<file path="src/rtl/apb_arb2_if.sv">
// Bus bundle for the two-requester APB arbiter: two requester ports plus one completer port.
// The slave modport is the arbiter's view; master is the view of everything around it.
interface apb_arb2_if #(
    parameter int ADDR_W = 32,
    parameter int DATA_W = 32
);
    localparam int STRB_W = DATA_W / 8;

    logic [ADDR_W-1:0] s0_paddr_i;
    logic [DATA_W-1:0] s0_pwdata_i;
    logic              s0_pwrite_i;
    logic              s0_psel_i;
    logic              s0_penable_i;
    logic [STRB_W-1:0] s0_pstrb_i;
    logic [DATA_W-1:0] s0_prdata_o;
    logic              s0_pready_o;
    logic              s0_pslverr_o;

    logic [ADDR_W-1:0] s1_paddr_i;
    logic [DATA_W-1:0] s1_pwdata_i;
    logic              s1_pwrite_i;
    logic              s1_psel_i;
    logic              s1_penable_i;
    logic [STRB_W-1:0] s1_pstrb_i;
    logic [DATA_W-1:0] s1_prdata_o;
    logic              s1_pready_o;
    logic              s1_pslverr_o;

    logic [ADDR_W-1:0] m_paddr_o;
    logic [DATA_W-1:0] m_pwdata_o;
    logic              m_pwrite_o;
    logic [STRB_W-1:0] m_pstrb_o;
    logic              m_psel_o;
    logic              m_penable_o;
    logic [DATA_W-1:0] m_prdata_i;
    logic              m_pready_i;
    logic              m_pslverr_i;
    logic [1:0]        grant_o;

    modport slave (
        input  s0_paddr_i, s0_pwdata_i, s0_pwrite_i, s0_psel_i, s0_penable_i, s0_pstrb_i,
        input  s1_paddr_i, s1_pwdata_i, s1_pwrite_i, s1_psel_i, s1_penable_i, s1_pstrb_i,
        input  m_prdata_i, m_pready_i, m_pslverr_i,
        output s0_prdata_o, s0_pready_o, s0_pslverr_o,
        output s1_prdata_o, s1_pready_o, s1_pslverr_o,
        output m_paddr_o, m_pwdata_o, m_pwrite_o, m_pstrb_o, m_psel_o, m_penable_o, grant_o
    );

    modport master (
        output s0_paddr_i, s0_pwdata_i, s0_pwrite_i, s0_psel_i, s0_penable_i, s0_pstrb_i,
        output s1_paddr_i, s1_pwdata_i, s1_pwrite_i, s1_psel_i, s1_penable_i, s1_pstrb_i,
        output m_prdata_i, m_pready_i, m_pslverr_i,
        input  s0_prdata_o, s0_pready_o, s0_pslverr_o,
        input  s1_prdata_o, s1_pready_o, s1_pslverr_o,
        input  m_paddr_o, m_pwdata_o, m_pwrite_o, m_pstrb_o, m_psel_o, m_penable_o, grant_o
    );
endinterface

</file>
<file path="src/rtl/apb_arb2.sv">
// Two-requester APB arbiter: round-robin grant in IDLE, one downstream SETUP/ACCESS
// transfer per grant, response steered back only to the owner of the transfer.
module apb_arb2 #(
    parameter int ADDR_W = 32,
    parameter int DATA_W = 32
) (
    input  logic       pclk_i,
    input  logic       preset_n,
    apb_arb2_if.slave  bus
);
    localparam int STRB_W = DATA_W / 8;

    typedef enum logic [1:0] {
        ST_IDLE   = 2'd0,
        ST_SETUP  = 2'd1,
        ST_ACCESS = 2'd2
    } state_e;

    state_e            state_r;
    state_e            state_next_s;
    logic [1:0]        grant_r;
    logic [1:0]        grant_next_s;
    logic              rr_r;
    logic              rr_next_s;
    logic              load_s;
    logic              m_psel_r;
    logic              m_penable_r;

    logic [ADDR_W-1:0] paddr_r;
    logic [DATA_W-1:0] pwdata_r;
    logic              pwrite_r;
    logic [STRB_W-1:0] pstrb_r;
    logic [ADDR_W-1:0] paddr_sel_s;
    logic [DATA_W-1:0] pwdata_sel_s;
    logic              pwrite_sel_s;
    logic [STRB_W-1:0] pstrb_sel_s;

    logic              access_s;
    logic              s0_pready_s;
    logic              s1_pready_s;
    logic              s0_pslverr_s;
    logic              s1_pslverr_s;
    logic              unused_penable_s;

    // Requester access-phase strobes carry no information the arbiter needs.
    assign unused_penable_s = bus.s0_penable_i ^ bus.s1_penable_i;

    // Next-state, next-grant and round-robin pointer update.
    always_comb begin
        state_next_s = state_r;
        grant_next_s = grant_r;
        rr_next_s    = rr_r;
        load_s       = 1'b0;
        case (state_r)
            ST_IDLE: begin
                if (bus.s0_psel_i && bus.s1_psel_i) begin
                    grant_next_s = rr_r ? 2'b10 : 2'b01;
                    state_next_s = ST_SETUP;
                    load_s       = 1'b1;
                end else if (bus.s0_psel_i) begin
                    grant_next_s = 2'b01;
                    state_next_s = ST_SETUP;
                    load_s       = 1'b1;
                end else if (bus.s1_psel_i) begin
                    grant_next_s = 2'b10;
                    state_next_s = ST_SETUP;
                    load_s       = 1'b1;
                end else begin
                    grant_next_s = 2'b00;
                    state_next_s = ST_IDLE;
                end
            end
            ST_SETUP: begin
                state_next_s = ST_ACCESS;
            end
            ST_ACCESS: begin
                if (bus.m_pready_i) begin
                    // Going back through IDLE forces one idle cycle before the next grant.
                    state_next_s = ST_IDLE;
                    grant_next_s = 2'b00;
                    rr_next_s    = grant_r[0];
                end else begin
                    state_next_s = ST_ACCESS;
                end
            end
            default: begin
                state_next_s = ST_IDLE;
                grant_next_s = 2'b00;
            end
        endcase
    end

    // Request fields of whichever requester is about to be granted.
    always_comb begin
        if (grant_next_s[1]) begin
            paddr_sel_s  = bus.s1_paddr_i;
            pwdata_sel_s = bus.s1_pwdata_i;
            pwrite_sel_s = bus.s1_pwrite_i;
            pstrb_sel_s  = bus.s1_pstrb_i;
        end else begin
            paddr_sel_s  = bus.s0_paddr_i;
            pwdata_sel_s = bus.s0_pwdata_i;
            pwrite_sel_s = bus.s0_pwrite_i;
            pstrb_sel_s  = bus.s0_pstrb_i;
        end
    end

    // FSM state, grant, pointer and downstream phase controls.
    always_ff @(posedge pclk_i or negedge preset_n) begin
        if (!preset_n) begin
            state_r     <= ST_IDLE;
            grant_r     <= 2'b00;
            rr_r        <= 1'b0;
            m_psel_r    <= 1'b0;
            m_penable_r <= 1'b0;
        end else begin
            state_r     <= state_next_s;
            grant_r     <= grant_next_s;
            rr_r        <= rr_next_s;
            m_psel_r    <= (state_next_s != ST_IDLE);
            m_penable_r <= (state_next_s == ST_ACCESS);
        end
    end

    // Forwarded request, captured once on the grant edge and frozen for the transfer.
    always_ff @(posedge pclk_i or negedge preset_n) begin
        if (!preset_n) begin
            paddr_r  <= {ADDR_W{1'b0}};
            pwdata_r <= {DATA_W{1'b0}};
            pwrite_r <= 1'b0;
            pstrb_r  <= {STRB_W{1'b0}};
        end else if (load_s) begin
            paddr_r  <= paddr_sel_s;
            pwdata_r <= pwdata_sel_s;
            pwrite_r <= pwrite_sel_s;
            pstrb_r  <= pstrb_sel_s;
        end else begin
            paddr_r  <= paddr_r;
            pwdata_r <= pwdata_r;
            pwrite_r <= pwrite_r;
            pstrb_r  <= pstrb_r;
        end
    end

    // The completer response is passed through in the same cycle, so it is
    // gated from registered state rather than re-registered.
    assign access_s     = (state_r == ST_ACCESS);
    assign s0_pready_s  = access_s & grant_r[0] & bus.m_pready_i;
    assign s1_pready_s  = access_s & grant_r[1] & bus.m_pready_i;
    assign s0_pslverr_s = access_s & grant_r[0] & bus.m_pslverr_i;
    assign s1_pslverr_s = access_s & grant_r[1] & bus.m_pslverr_i;

    assign bus.s0_pready_o  = s0_pready_s;
    assign bus.s1_pready_o  = s1_pready_s;
    assign bus.s0_pslverr_o = s0_pslverr_s;
    assign bus.s1_pslverr_o = s1_pslverr_s;
    assign bus.s0_prdata_o  = s0_pready_s ? bus.m_prdata_i : {DATA_W{1'b0}};
    assign bus.s1_prdata_o  = s1_pready_s ? bus.m_prdata_i : {DATA_W{1'b0}};

    assign bus.m_paddr_o   = paddr_r;
    assign bus.m_pwdata_o  = pwdata_r;
    assign bus.m_pwrite_o  = pwrite_r;
    assign bus.m_pstrb_o   = pstrb_r;
    assign bus.m_psel_o    = m_psel_r;
    assign bus.m_penable_o = m_penable_r;
    assign bus.grant_o     = grant_r;
endmodule

</file>
<file path="src/flat_wrapper.sv">
// flat-port wrapper written by rule: the top's interface ports become plain ports
module apb_arb2_flat 
#(
    parameter int ADDR_W = 32,
    parameter int DATA_W = 32
)
  (pclk_i, preset_n, bus_s0_paddr_i, bus_s0_pwdata_i, bus_s0_pwrite_i, bus_s0_psel_i, bus_s0_penable_i, bus_s0_pstrb_i, bus_s1_paddr_i, bus_s1_pwdata_i, bus_s1_pwrite_i, bus_s1_psel_i, bus_s1_penable_i, bus_s1_pstrb_i, bus_m_prdata_i, bus_m_pready_i, bus_m_pslverr_i, bus_s0_prdata_o, bus_s0_pready_o, bus_s0_pslverr_o, bus_s1_prdata_o, bus_s1_pready_o, bus_s1_pslverr_o, bus_m_paddr_o, bus_m_pwdata_o, bus_m_pwrite_o, bus_m_pstrb_o, bus_m_psel_o, bus_m_penable_o, bus_grant_o);
  apb_arb2_if #(.ADDR_W(ADDR_W), .DATA_W(DATA_W)) bus_i ();
  input  logic pclk_i;
  input  logic preset_n;
  input wire logic [$bits(bus_i.s0_paddr_i)-1:0] bus_s0_paddr_i;
  input wire logic [$bits(bus_i.s0_pwdata_i)-1:0] bus_s0_pwdata_i;
  input wire logic [$bits(bus_i.s0_pwrite_i)-1:0] bus_s0_pwrite_i;
  input wire logic [$bits(bus_i.s0_psel_i)-1:0] bus_s0_psel_i;
  input wire logic [$bits(bus_i.s0_penable_i)-1:0] bus_s0_penable_i;
  input wire logic [$bits(bus_i.s0_pstrb_i)-1:0] bus_s0_pstrb_i;
  input wire logic [$bits(bus_i.s1_paddr_i)-1:0] bus_s1_paddr_i;
  input wire logic [$bits(bus_i.s1_pwdata_i)-1:0] bus_s1_pwdata_i;
  input wire logic [$bits(bus_i.s1_pwrite_i)-1:0] bus_s1_pwrite_i;
  input wire logic [$bits(bus_i.s1_psel_i)-1:0] bus_s1_psel_i;
  input wire logic [$bits(bus_i.s1_penable_i)-1:0] bus_s1_penable_i;
  input wire logic [$bits(bus_i.s1_pstrb_i)-1:0] bus_s1_pstrb_i;
  input wire logic [$bits(bus_i.m_prdata_i)-1:0] bus_m_prdata_i;
  input wire logic [$bits(bus_i.m_pready_i)-1:0] bus_m_pready_i;
  input wire logic [$bits(bus_i.m_pslverr_i)-1:0] bus_m_pslverr_i;
  output wire logic [$bits(bus_i.s0_prdata_o)-1:0] bus_s0_prdata_o;
  output wire logic [$bits(bus_i.s0_pready_o)-1:0] bus_s0_pready_o;
  output wire logic [$bits(bus_i.s0_pslverr_o)-1:0] bus_s0_pslverr_o;
  output wire logic [$bits(bus_i.s1_prdata_o)-1:0] bus_s1_prdata_o;
  output wire logic [$bits(bus_i.s1_pready_o)-1:0] bus_s1_pready_o;
  output wire logic [$bits(bus_i.s1_pslverr_o)-1:0] bus_s1_pslverr_o;
  output wire logic [$bits(bus_i.m_paddr_o)-1:0] bus_m_paddr_o;
  output wire logic [$bits(bus_i.m_pwdata_o)-1:0] bus_m_pwdata_o;
  output wire logic [$bits(bus_i.m_pwrite_o)-1:0] bus_m_pwrite_o;
  output wire logic [$bits(bus_i.m_pstrb_o)-1:0] bus_m_pstrb_o;
  output wire logic [$bits(bus_i.m_psel_o)-1:0] bus_m_psel_o;
  output wire logic [$bits(bus_i.m_penable_o)-1:0] bus_m_penable_o;
  output wire logic [$bits(bus_i.grant_o)-1:0] bus_grant_o;
  assign bus_i.s0_paddr_i = bus_s0_paddr_i;
  assign bus_i.s0_pwdata_i = bus_s0_pwdata_i;
  assign bus_i.s0_pwrite_i = bus_s0_pwrite_i;
  assign bus_i.s0_psel_i = bus_s0_psel_i;
  assign bus_i.s0_penable_i = bus_s0_penable_i;
  assign bus_i.s0_pstrb_i = bus_s0_pstrb_i;
  assign bus_i.s1_paddr_i = bus_s1_paddr_i;
  assign bus_i.s1_pwdata_i = bus_s1_pwdata_i;
  assign bus_i.s1_pwrite_i = bus_s1_pwrite_i;
  assign bus_i.s1_psel_i = bus_s1_psel_i;
  assign bus_i.s1_penable_i = bus_s1_penable_i;
  assign bus_i.s1_pstrb_i = bus_s1_pstrb_i;
  assign bus_i.m_prdata_i = bus_m_prdata_i;
  assign bus_i.m_pready_i = bus_m_pready_i;
  assign bus_i.m_pslverr_i = bus_m_pslverr_i;
  assign bus_s0_prdata_o = bus_i.s0_prdata_o;
  assign bus_s0_pready_o = bus_i.s0_pready_o;
  assign bus_s0_pslverr_o = bus_i.s0_pslverr_o;
  assign bus_s1_prdata_o = bus_i.s1_prdata_o;
  assign bus_s1_pready_o = bus_i.s1_pready_o;
  assign bus_s1_pslverr_o = bus_i.s1_pslverr_o;
  assign bus_m_paddr_o = bus_i.m_paddr_o;
  assign bus_m_pwdata_o = bus_i.m_pwdata_o;
  assign bus_m_pwrite_o = bus_i.m_pwrite_o;
  assign bus_m_pstrb_o = bus_i.m_pstrb_o;
  assign bus_m_psel_o = bus_i.m_psel_o;
  assign bus_m_penable_o = bus_i.m_penable_o;
  assign bus_grant_o = bus_i.grant_o;
  apb_arb2 #(.ADDR_W(ADDR_W), .DATA_W(DATA_W)) u_core (.pclk_i(pclk_i), .preset_n(preset_n), .bus(bus_i));
endmodule
</file>
<file path="config.mk">
export PLATFORM = asap7
export DESIGN_NAME = apb_arb2_flat
export DESIGN_NICKNAME = d
export VERILOG_FILES = /design/src/rtl/apb_arb2_if.sv /design/src/rtl/apb_arb2.sv /design/src/flat_wrapper.sv
export SDC_FILE = /design/constraint.sdc
export NUM_CORES = 1
export LEC_CHECK = 0
export BUFFER_PORTS_ARGS = -buffer_cell BUFx2_ASAP7_75t_R
export CAP_MARGIN = 20
export CORE_MARGIN = 1.5
export CORE_UTILIZATION = 47
export CORNER = TC
export DETAILED_ROUTE_END_ITERATION = 10
export PLACE_DENSITY = 0.83
export SLEW_MARGIN = 10
export SYNTH_ARGS = -nofsm -noshare
export SYNTH_HDL_FRONTEND = slang
export SYNTH_SLANG_ARGS = --single-unit
</file>
<file path="constraint.sdc">
# times in ps, capacitances in fF
create_clock -name pclk_i -period 312 [get_ports pclk_i]
set_input_delay 15.6 -clock pclk_i [delete_from_list [all_inputs] [get_ports pclk_i]]
set_output_delay 15.6 -clock pclk_i [all_outputs]
set_load 1 [all_outputs]
</file>
# After elaboration in Yosys (flattened, before gate mapping)
# Index checks and enable logic that the tools add are counted.
# word_totals
register_bits	76
out_inout_bits	141
word_cells	47
# op_classes
eq_ne	4
mux	21
bitwise	7
reduce_logical	5
# ops
operator	n
32-bit 2-to-1 mux	4
2-bit 2-to-1 mux	8
2-bit one-hot mux with 3 select lines	2
1-bit AND	6
1-bit 2-to-1 mux	6
2-bit equality test, second input constant	2
4-bit 2-to-1 mux	1
2-bit AND reduction	2
2-bit by 1-bit equality test with 1-bit output, second input constant	1
2-bit logical NOT	1
2-bit != test, second input constant	1
2-bit nonzero test	1
1-bit logical AND	1
1-bit inverter	1

# Logic depth before layout (Yosys ltp)
# Gate-level depths: netlist of the first run.
# depth
word_depth	5
ltp_mapped	6
mapped_depth_nobuf	5

# Least setup slack after synthesis of the first run
# OpenSTA, ideal clock, no wires.
# synth_path
path_kind	flip-flop to flip-flop
startpoint	register u_core.state_r[0]
endpoint	register u_core.paddr_r[20], in the netlist u_core.bus.m_paddr_o[20]
setup_time_ps	8.5
arrival_ps	252.1
t_required_ps	303.5
setup_slack_ps	51.4
stages_incl_launch_ff	7
path_buffers	2
synth_period_minus_slack_ps	260.6
cell_sequence	DFFASRHQNx1 > INVx2 > AND3x1 > BUFx3 > NOR3x2 > BUFx6f > OA211x2
# synth_via
elab_chain_cells	3
elab_cells_between_ends	6
# synth_rtl
item	line	rtl
start: declaration	apb_arb2.sv:19	state_e state_r;
start signal: assignment	apb_arb2.sv:117	state_r <= state_next_s;
2-bit equality test (tied with other cells)	apb_arb2.sv:54	case (state_r)
2-bit one-hot mux with 3 select lines	apb_arb2.sv:54	
32-bit 2-to-1 mux	apb_arb2.sv:95	if (grant_next_s[1]) begin
end signal: assignment	apb_arb2.sv:128	paddr_r <= {ADDR_W{1'b0}};
end signal: assignment	apb_arb2.sv:133	paddr_r <= paddr_sel_s;
end signal: assignment	apb_arb2.sv:138	paddr_r <= paddr_r;
end: declaration	apb_arb2.sv:29	logic [ADDR_W-1:0] paddr_r;
# Several ways; a longest one is shown, not always the timed one.
# A chain may end at the register's enable or synchronous reset.

==> results.toml, run 1 <==
[status]
run_status = "completed"

[drt]
routed_wirelength_mm = 2.43
routed_wire_length_per_instance_um = 2.22
route.m4.wl_um = 356
detailroute.via_count = 7296
routed-wl-m3_mm = 1.06
drt_pre_antenna_iters = 6
ant_nets = 0
m2_length_um = 724
drt_iter0_markers = 302
drt-vias-per-instance = 6.69
drc = 0

[pwr]
peakVddDrop_uv = 5570
total_leakage_power_uw = 0.0856
power.density_nw_per_um2 = 18300

[floorplanning]
chipHeight_um = 15.5
standard_cell_row_count = 45
core-area_um2 = 151
initial_utilization = 0.484
die_x_um = 15.5
boundaryPins = 319
die_area_um2 = 239

[worst_setup_path]
type_of_the_worst_setup_path = "reg -> reg"
arrival_time_of_data_at_the_critical_path_endpoint_ps = 359
worst_setup_path_end_kind = "flip-flop"
worst_setup_path_start_kind = "flip-flop"
worst-r2r-setup-slack_ps = 10
crit_fanout = 60
required_ps = 369

[synthesis]
yosys_most_used_dff = "DFFASRHQNx1_ASAP7_75t_R"
ys_seq_area_frac = 0.390
synth_top_cell_area_share = 0.390
avgSynthCellArea_um2 = 0.127
yosys_warnings = 1
netlist_area_um2 = 73.0
post-synth-top-area-cell = "DFFASRHQNx1_ASAP7_75t_R"
async_reset_ff_frac = 1.00
postSynthRegisterBits = 75
synthDistinctLibCells = 24
syn-instance-count = 573
yosys.cell_count.top_type = "OR2x2_ASAP7_75t_R"
synth_area_leaders = "DFFASRHQNx1_ASAP7_75t_R (39%), OR2x2_ASAP7_75t_R (17%), OA211x2_ASAP7_75t_R (11%)"
yosys-top-cells-count = "OR2x2_ASAP7_75t_R (139), DFFASRHQNx1_ASAP7_75t_R (75), INVx1_ASAP7_75t_R (75)"

[cts]
ctsHtreeMaxLevel = 3
root_buffer = "BUFx4_ASAP7_75t_R"
clkTransAtPathRegs_ps = 23
clock_tree_from_tritoncts = "built"
numCtsBuffers = 9
clk-insertion-delay-late_ps = 63
clock_path_buffers = 2
clock_sink_count = 75

[placement]
placed_cells_incl_taps = 1011
detailedPlacementHpwl_mm = 1.76
routabilityCongestion = 0.586
placedInstanceArea_um2 = 98.8
io_buffers = 316

[cells_and_area]
area.sequential_um2 = 28.4
multi_input_comb_area_um2 = 35.9
layout.nets = 1174
final-instance-count-excl-fill = 1091
fillerInstances = 784
area_delta_synth_final_pct = 44.1
share_of_layout_cells_above_drive_strength_1 = 0.664
final_cell_area_um2 = 105
n_antenna_cell = 0

[global_routing]
grt_max_degree = 70
grt_overflow = 0
number_of_global_route_vias_before_repair = 6394
global_route_wire_length_before_repair_mm = 3.55
grt.total_usage = 0.116

[sta]
clock_skew_ps = 4.02
maxSlewHeadroom = 0.676
maxClockFrequency_mhz = 3310
period_needed_ps = 302
post-route-period-util = 0.967
final_hold_viol_count = 0
rsz0062_at_grt = "no"
final_worst_hold_slack_ps = 3.56
report.final.slew_viol_count = 0
worstMarginPinSlew_ps = 104
fin_setup_tns_ps = 0
setup_violations = 0

[job]
max_cap_viol_count = 0

[min_path]
hold_path_class = "in -> reg"
[cells by family after synthesis]
group                  count (synthesis)  share of synthesized area
flip-flops                            75                      0.390
AO/OA/AOI/OAI                         74                      0.117
buffers and inverters                137                      0.118
AND/OR/NAND/NOR                      286                      0.375
other                                  1                   0.000599
[path summary, 6_finish.rpt]
path	startpoint	to	depth (start not counted)
max in group asynchronous	preset_n	u_core.bus.m_paddr_o[5]$_DFFE_PN0P_	5
worst min register to register	u_core.rr_r$_DFFE_PN0P_	u_core.rr_r$_DFFE_PN0P_	2
worst max-delay path	u_core.bus.m_penable_o$_DFF_PN0_	u_core.bus.m_pwdata_o[9]$_DFFE_PN0P_	6
worst max register to register	u_core.bus.m_penable_o$_DFF_PN0_	u_core.bus.m_pwdata_o[9]$_DFFE_PN0P_	6
min in group asynchronous	preset_n	u_core.bus.m_pwdata_o[10]$_DFFE_PN0P_	5
worst min-delay path	bus_m_pready_i	u_core.bus.m_penable_o$_DFF_PN0_	4
[power breakdown]
group / switching (µW) / leakage [µW] / total [µW] / internal (µW)
registers: 45.4 / 0.0141 / 554 / 508
logic: 532 / 0.0698 / 1200 / 670
clock network: 100 / 0.00178 / 174 / 74.1
total: 677 / 0.0856 / 1930 / 1250
[critical path, stage by stage (launching register included)]
cell,delay (ps)
DFFASRHQNx1_ASAP7_75t_R,73
BUFx3_ASAP7_75t_R,28
AND2x4_ASAP7_75t_R,20
OAI21x1_ASAP7_75t_R,23
BUFx6f_ASAP7_75t_R,38
OR5x1_ASAP7_75t_R,55
OA211x2_ASAP7_75t_R,37
[state kept, by name (all words and copies together) (netlist names)]
name	cells
u_core.bus.m_pstrb_o	4
u_core.rr_r	1
u_core.state_r	1
u_core.bus.m_pwdata_o	32
u_core.bus.m_psel_o	1
u_core.bus.m_pwrite_o	1
u_core.bus.m_penable_o	1
u_core.bus.grant_o	2
u_core.bus.m_paddr_o	32
[metal layers]
layer  global-route usage  vias up
M3                  0.207      754
M2                  0.231     3555
M1                      -     2747
M7                      0        -
M6                      0        2
M4                 0.0560      236
M5                 0.0836        2
[stage by stage]
step | util | worst slack, ps | total power, µW
after floorplan | - | 51.4 | 1490
after global placement | 0.655 | 35.2 | 1730
after detailed placement | 0.655 | 34.4 | 1740
after CTS | 0.684 | 3.73 | 1930
after global routing | 0.697 | 1.50 | 2000
final | 0.697 | 10.2 | 1930
[cells in the final DEF, fill, tap and decap left out]
master                   instances
AND2x2_ASAP7_75t_R              34
AND2x4_ASAP7_75t_R               1
AND3x1_ASAP7_75t_R              35
AND3x2_ASAP7_75t_R               1
AND4x1_ASAP7_75t_R               1
AND4x2_ASAP7_75t_R               1
AO21x1_ASAP7_75t_R               2
BUFx2_ASAP7_75t_R              380
BUFx3_ASAP7_75t_R                7
BUFx4_ASAP7_75t_R                9
BUFx4f_ASAP7_75t_R               1
BUFx6f_ASAP7_75t_R              11
BUFx8_ASAP7_75t_R                1
DFFASRHQNx1_ASAP7_75t_R         75
INVx1_ASAP7_75t_R               74
INVx2_ASAP7_75t_R                3
INVx3_ASAP7_75t_R                4
INVx4_ASAP7_75t_R                1
NAND2x1_ASAP7_75t_R              2
NOR2x1_ASAP7_75t_R               1
NOR3x2_ASAP7_75t_R               1
OA211x2_ASAP7_75t_R             70
OA21x2_ASAP7_75t_R               1
OAI21x1_ASAP7_75t_R              1
OR2x2_ASAP7_75t_R              139
OR3x1_ASAP7_75t_R                1
OR5x1_ASAP7_75t_R               69
TIEHIx1_ASAP7_75t_R             75
[layout make-up]
type	instances	share of cell area
Inverter	78	0.0331
Tap cell	90	0.0250
Clock buffer	12	0.0118
Tie cell	75	0.0312
Multi-Input combinational cell	360	0.341
Timing Repair Buffer	397	0.284
Sequential cell	75	0.270
Clock inverter	4	0.00291
[timing repair]
item | CTS | global route
hold buffers | 37 | 25
setup buffers | 2 | 0
pin swaps | 0 | 0
hold endpoints to repair | 80 | 25
resized for setup | 1 | 4
cloned | 0 | 0
endpoints found under the setup margin | 34 | 53
(Power assumes the default switching activity.)
==> run 2: changes to the inputs <==
- MAX_ROUTING_LAYER: unset -> M5
==> results.toml, run 2 (synthesized netlist as in run 1, its figures left out) <==
[cells_and_area]
share_of_layout_cells_above_drive_strength_1 = 0.664
final-instance-count-excl-fill = 1090
fin_util = 0.699
area_delta_synth_final_pct = 44.6
layout.nets = 1173
layout_commonest_cell = "BUFx2_ASAP7_75t_R"
multi_input_comb_area_um2 = 36.0
n_antenna_cell = 0
area.sequential_um2 = 28.4
fillerInstances = 778
layout_common_cells = "BUFx2_ASAP7_75t_R (376), OR2x2_ASAP7_75t_R (139), DFFASRHQNx1_ASAP7_75t_R (75), TIEHIx1_ASAP7_75t_R (75), INVx1_ASAP7_75t_R (74)"

[sta]
final_hold_viol_count = 0
setup_violations = 0
report.final.slew_viol_count = 0
period_needed_ps = 304
maxSlewHeadroom = 0.699
rsz0062_at_grt = "yes"
post-route-period-util = 0.973
clock_skew_ps = 4.05
maxClockFrequency_mhz = 3290
worstMarginPinSlew_ps = 96.2

[global_routing]
grt_overflow = 0
global_route.usage.m4 = 0.0459
grt.busiest_layer = "M2"
grt_max_degree = 56
fraction_of_m2_tracks_used_by_global_routing = 0.231
number_of_global_route_vias_before_repair = 6433
global_route.usage.m3 = 0.212
global_route_wire_length_before_repair_mm = 3.53
grt.total_usage = 0.149

[status]
run_status = "completed"

[floorplanning]
die_area_um2 = 239
standard_cell_row_count = 45
boundaryPins = 319
initial_utilization = 0.484
die_x_um = 15.5
core-area_um2 = 151
chipHeight_um = 15.5

[job]
max_cap_viol_count = 0

[pwr]
power.density_nw_per_um2 = 18600
peakVddDrop_uv = 5630
report.power.total_uw = 1960
total_leakage_power_uw = 0.0866

[worst_setup_path]
worst_setup_path_start_kind = "flip-flop"
worst_setup_path_end_kind = "primary output"
required_ps = 296
arrival_time_of_data_at_the_critical_path_endpoint_ps = 288
crit_fanout = 33
r2r-end = "u_core.bus.m_paddr_o[31]$_DFFE_PN0P_"
type_of_the_worst_setup_path = "reg -> out"
worst-r2r-setup-slack_ps = 10
rr_startpoint = "u_core.bus.m_penable_o$_DFF_PN0_"
reg2reg_depth = 6

[drt]
drt_iter0_markers = 240
drt_pre_antenna_iters = 4
detailroute.via_count = 7474
routed_wirelength_mm = 2.43
ant_nets = 0
drt-vias-per-instance = 6.86
routed_wire_length_per_instance_um = 2.23
drc = 0

[placement]
routabilityCongestion = 0.623
detailedPlacementHpwl_mm = 1.75
placed_cells_incl_taps = 1013
io_buffers = 316

[cts]
clock_sink_count = 75
clk-insertion-delay-late_ps = 63
clock_tree_from_tritoncts = "built"
root_buffer = "BUFx4_ASAP7_75t_R"
clkTransAtPathRegs_ps = 24
ctsHtreeMaxLevel = 3
numCtsBuffers = 9
clock_path_buffers = 2

[min_path]
hold_path_class = "in -> async"
[run 2: changes by cell type in the layout (fill, tap and decap cells not counted), sizes merged]
cell and change:
INV -2, BUF +1
[run 2: cell type report]
cell class,instances,area share
inverter,78,0.0330
sequential,75,0.269
multi-input combinational,360,0.341
tie,75,0.0311
clock buffer,14,0.0169
timing repair buffer,396,0.282
clock inverter,2,0.00152
tap,90,0.0249
[run 2: where the power goes]
part / switching, µW / internal [µW] / leakage [µW]
Sequential: 45.2 / 508 / 0.0141
Combinational: 533 / 668 / 0.0700
Clock: 102 / 108 / 0.00248
[run 2: metrics by stage]
step	TNS [ps]	instance area, µm²	setup WS, ps	hold WS (ps)
after floorplan	0	76.2	51.4	-5.56
after global placement	0	98.9	35.0	25.7
after detailed placement	0	98.9	33.4	25.9
after CTS	0	102	1.99	0.0129
after global routing	-18.3	106	-1.81	0.0126
final	0	106	8.46	1.80
[run 2: worst max-delay path: stages, from the launching register on]
cell and delay (ps):
DFFASRHQNx1_ASAP7_75t_R 78, OR3x1_ASAP7_75t_R 46, NOR2x1_ASAP7_75t_R 17, BUFx10_ASAP7_75t_R 30, AND2x2_ASAP7_75t_R 27, BUFx2_ASAP7_75t_R 19
[run 2: how the worst max path moves through the flow]
stage / slack [ps] / start / to / cells after the start
after CTS: 2 / u_core.bus.m_penable_o$_DFF_PN0_ / bus_s0_prdata_o[4] / 5
final: 8 / u_core.bus.m_penable_o$_DFF_PN0_ / bus_s0_prdata_o[20] / 5
after global placement: 35 / u_core.state_r[0]$_DFF_PN0_ / u_core.bus.m_pwdata_o[14]$_DFFE_PN0P_ / 5
after floorplan: 51 / u_core.state_r[0]$_DFF_PN0_ / u_core.bus.m_paddr_o[20]$_DFFE_PN0P_ / 6
after global routing: -2 / u_core.bus.m_penable_o$_DFF_PN0_ / bus_s0_prdata_o[22] / 5
after detailed placement: 33 / u_core.state_r[0]$_DFF_PN0_ / u_core.bus.m_paddr_o[7]$_DFFE_PN0P_ / 5
[run 2: layer usage]
metal	part of all wire	routed length, µm
M3	0.46	1110
M5	0.11	261
M2	0.30	732
M7	0	0
M4	0.14	329
M6	0	0
[run 2: timing repair]
item	CTS	global route
endpoints found under the setup margin	32	66
hold buffers	15	44
pin swaps	0	1
setup buffers	2	0
gates resized for setup	1	7
endpoints found under the hold margin	26	44
==> run 3: changes to the inputs <==
- RECOVER_POWER: unset -> 100
==> results.toml, run 3 (synthesized netlist as in run 1, its figures left out) <==
[sta]
maxClockFrequency_mhz = 3290
post-route-worst-setup-slack_ps = 7.62
post-route-period-util = 0.976
rsz0062_at_grt = "yes"
final_worst_hold_slack_ps = 1.79
final_hold_viol_count = 0
report.final.slew_viol_count = 0
period_needed_ps = 304
worstMarginPinSlew_ps = 162
setup_violations = 0
maxSlewHeadroom = 0.492
clock_skew_ps = 4.12

[cts]
clock_path_buffers = 2
ctsHtreeMaxLevel = 3
root_buffer = "BUFx4_ASAP7_75t_R"
clock_sink_count = 75
clk-insertion-delay-late_ps = 63
clock_tree_from_tritoncts = "built"
clkTransAtPathRegs_ps = 24
numCtsBuffers = 9

[min_path]
holdPathStages = 4
hold_path_class = "in -> reg"

[floorplanning]
boundaryPins = 319
initial_utilization = 0.484
chipHeight_um = 15.5
die_x_um = 15.5
standard_cell_row_count = 45
die_area_um2 = 239
core-area_um2 = 151

[placement]
routabilityCongestion = 0.623
placement.setup.worst_slack_ps = 33.4
io_buffers = 316
detailedPlacementHpwl_mm = 1.75

[drt]
drt_pre_antenna_iters = 4
routed_wirelength_mm = 2.43
drc = 0
drt_iter0_markers = 246
ant_nets = 0
detailroute.via_count = 7446
drt-vias-per-instance = 6.83
routed_wire_length_per_instance_um = 2.23

[global_routing]
grt.total_usage = 0.149
grt_max_degree = 56
global_route_wire_length_before_repair_mm = 3.53
grt_overflow = 0
number_of_global_route_vias_before_repair = 6433

[job]
max_cap_viol_count = 0

[cells_and_area]
n_antenna_cell = 0
layout_commonest_cell = "BUFx2_ASAP7_75t_R"
area_delta_synth_final_pct = 44.4
layout_common_cells = "BUFx2_ASAP7_75t_R (379), OR2x2_ASAP7_75t_R (139), INVx1_ASAP7_75t_R (76)"
share_of_layout_cells_above_drive_strength_1 = 0.662
layout.nets = 1173

[worst_setup_path]
worst_setup_path_end_kind = "flip-flop"
crit_fanout = 47
worst_setup_path_start_kind = "flip-flop"
reg2reg_depth = 7
type_of_the_worst_setup_path = "reg -> reg"
arrival_time_of_data_at_the_critical_path_endpoint_ps = 351
required_ps = 358

[pwr]
report.power.total_uw = 1960
power.density_nw_per_um2 = 18600
total_leakage_power_uw = 0.0863
peakVddDrop_uv = 5720

[status]
run_status = "completed"
[run 3: changes by cell type in the layout (fill, tap and decap cells not counted)]
cell / delta
INVx1_ASAP7_75t_R: +2
BUFx6f_ASAP7_75t_R: -1
BUFx4f_ASAP7_75t_R: +1
BUFx3_ASAP7_75t_R: -2
INVx2_ASAP7_75t_R: -2
BUFx2_ASAP7_75t_R: +3
BUFx5_ASAP7_75t_R: -1
[run 3: per-stage QoR]
| step | instances | area (µm²) | setup TNS [ps] | util |
|---|---|---|---|---|
| 2_1_floorplan | 647 | 76.2 | 0 | - |
| 3_3_place_gp | 1013 | 98.9 | 0 | 0.655 |
| 3_5_place_dp | 1013 | 98.9 | 0 | 0.655 |
| 4_1_cts | 1046 | 102 | 0 | 0.677 |
| 5_1_grt | 1090 | 105 | -20.2 | 0.698 |
| 6_report | 1090 | 105 | 0 | 0.698 |
[run 3: where the power goes]
| part | switching [µW] | internal (µW) | total [µW] |
|---|---|---|---|
| logic | 532 | 666 | 1200 |
| registers | 44.9 | 508 | 553 |
| clock network | 101 | 108 | 210 |
[run 3: worst paths after layout]
kind	start	to	slack [ps]
setup / recovery	u_core.bus.m_penable_o$_DFF_PN0_	u_core.bus.m_pwdata_o[6]$_DFFE_PN0P_	8
max in group asynchronous	preset_n	u_core.bus.m_paddr_o[1]$_DFFE_PN0P_	242
setup reg to reg	u_core.bus.m_penable_o$_DFF_PN0_	u_core.bus.m_pwdata_o[6]$_DFFE_PN0P_	8
min in group asynchronous	preset_n	u_core.bus.m_pwdata_o[6]$_DFFE_PN0P_	6
hold reg to reg	u_core.rr_r$_DFFE_PN0P_	u_core.rr_r$_DFFE_PN0P_	77
hold / removal	bus_m_pready_i	u_core.bus.m_penable_o$_DFF_PN0_	2
[run 3: layer usage]
layer / wire (µm) / vias up / track usage
M3: 1110 / 746 / 0.212
M4: 332 / 237 / 0.0459
M1: - / 2745 / -
M2: 728 / 3718 / 0.231
M5: 262 / 0 / 0.0790
M6: 0 / 0 / -
M7: 0 / - / -
[run 3: cell type report]
class | instances | area, µm²
clock buffer | 14 | 1.78
multi-input combinational | 360 | 36.0
timing repair buffer | 396 | 29.7
tie | 75 | 3.28
fill | 780 | 45.5
sequential | 75 | 28.4
tap | 90 | 2.62
clock inverter | 2 | 0.160
inverter | 78 | 3.46
[run 3: critical path: stages, from the launching register on]
cell and delay (ps):
DFFASRHQNx1_ASAP7_75t_R 76, BUFx3_ASAP7_75t_R 28, AND2x4_ASAP7_75t_R 20, OAI21x1_ASAP7_75t_R 22, INVx1_ASAP7_75t_R 22, BUFx6f_ASAP7_75t_R 33
OR2x2_ASAP7_75t_R 35, OA211x2_ASAP7_75t_R 27
[run 3: timing repair]
action,in CTS,in global routing
endpoints found under the hold margin,26,44
setup buffers,2,0
cloned,0,0
gates resized for setup,1,7
setup endpoints to repair,32,66
hold buffers,15,44
pin swaps,0,1
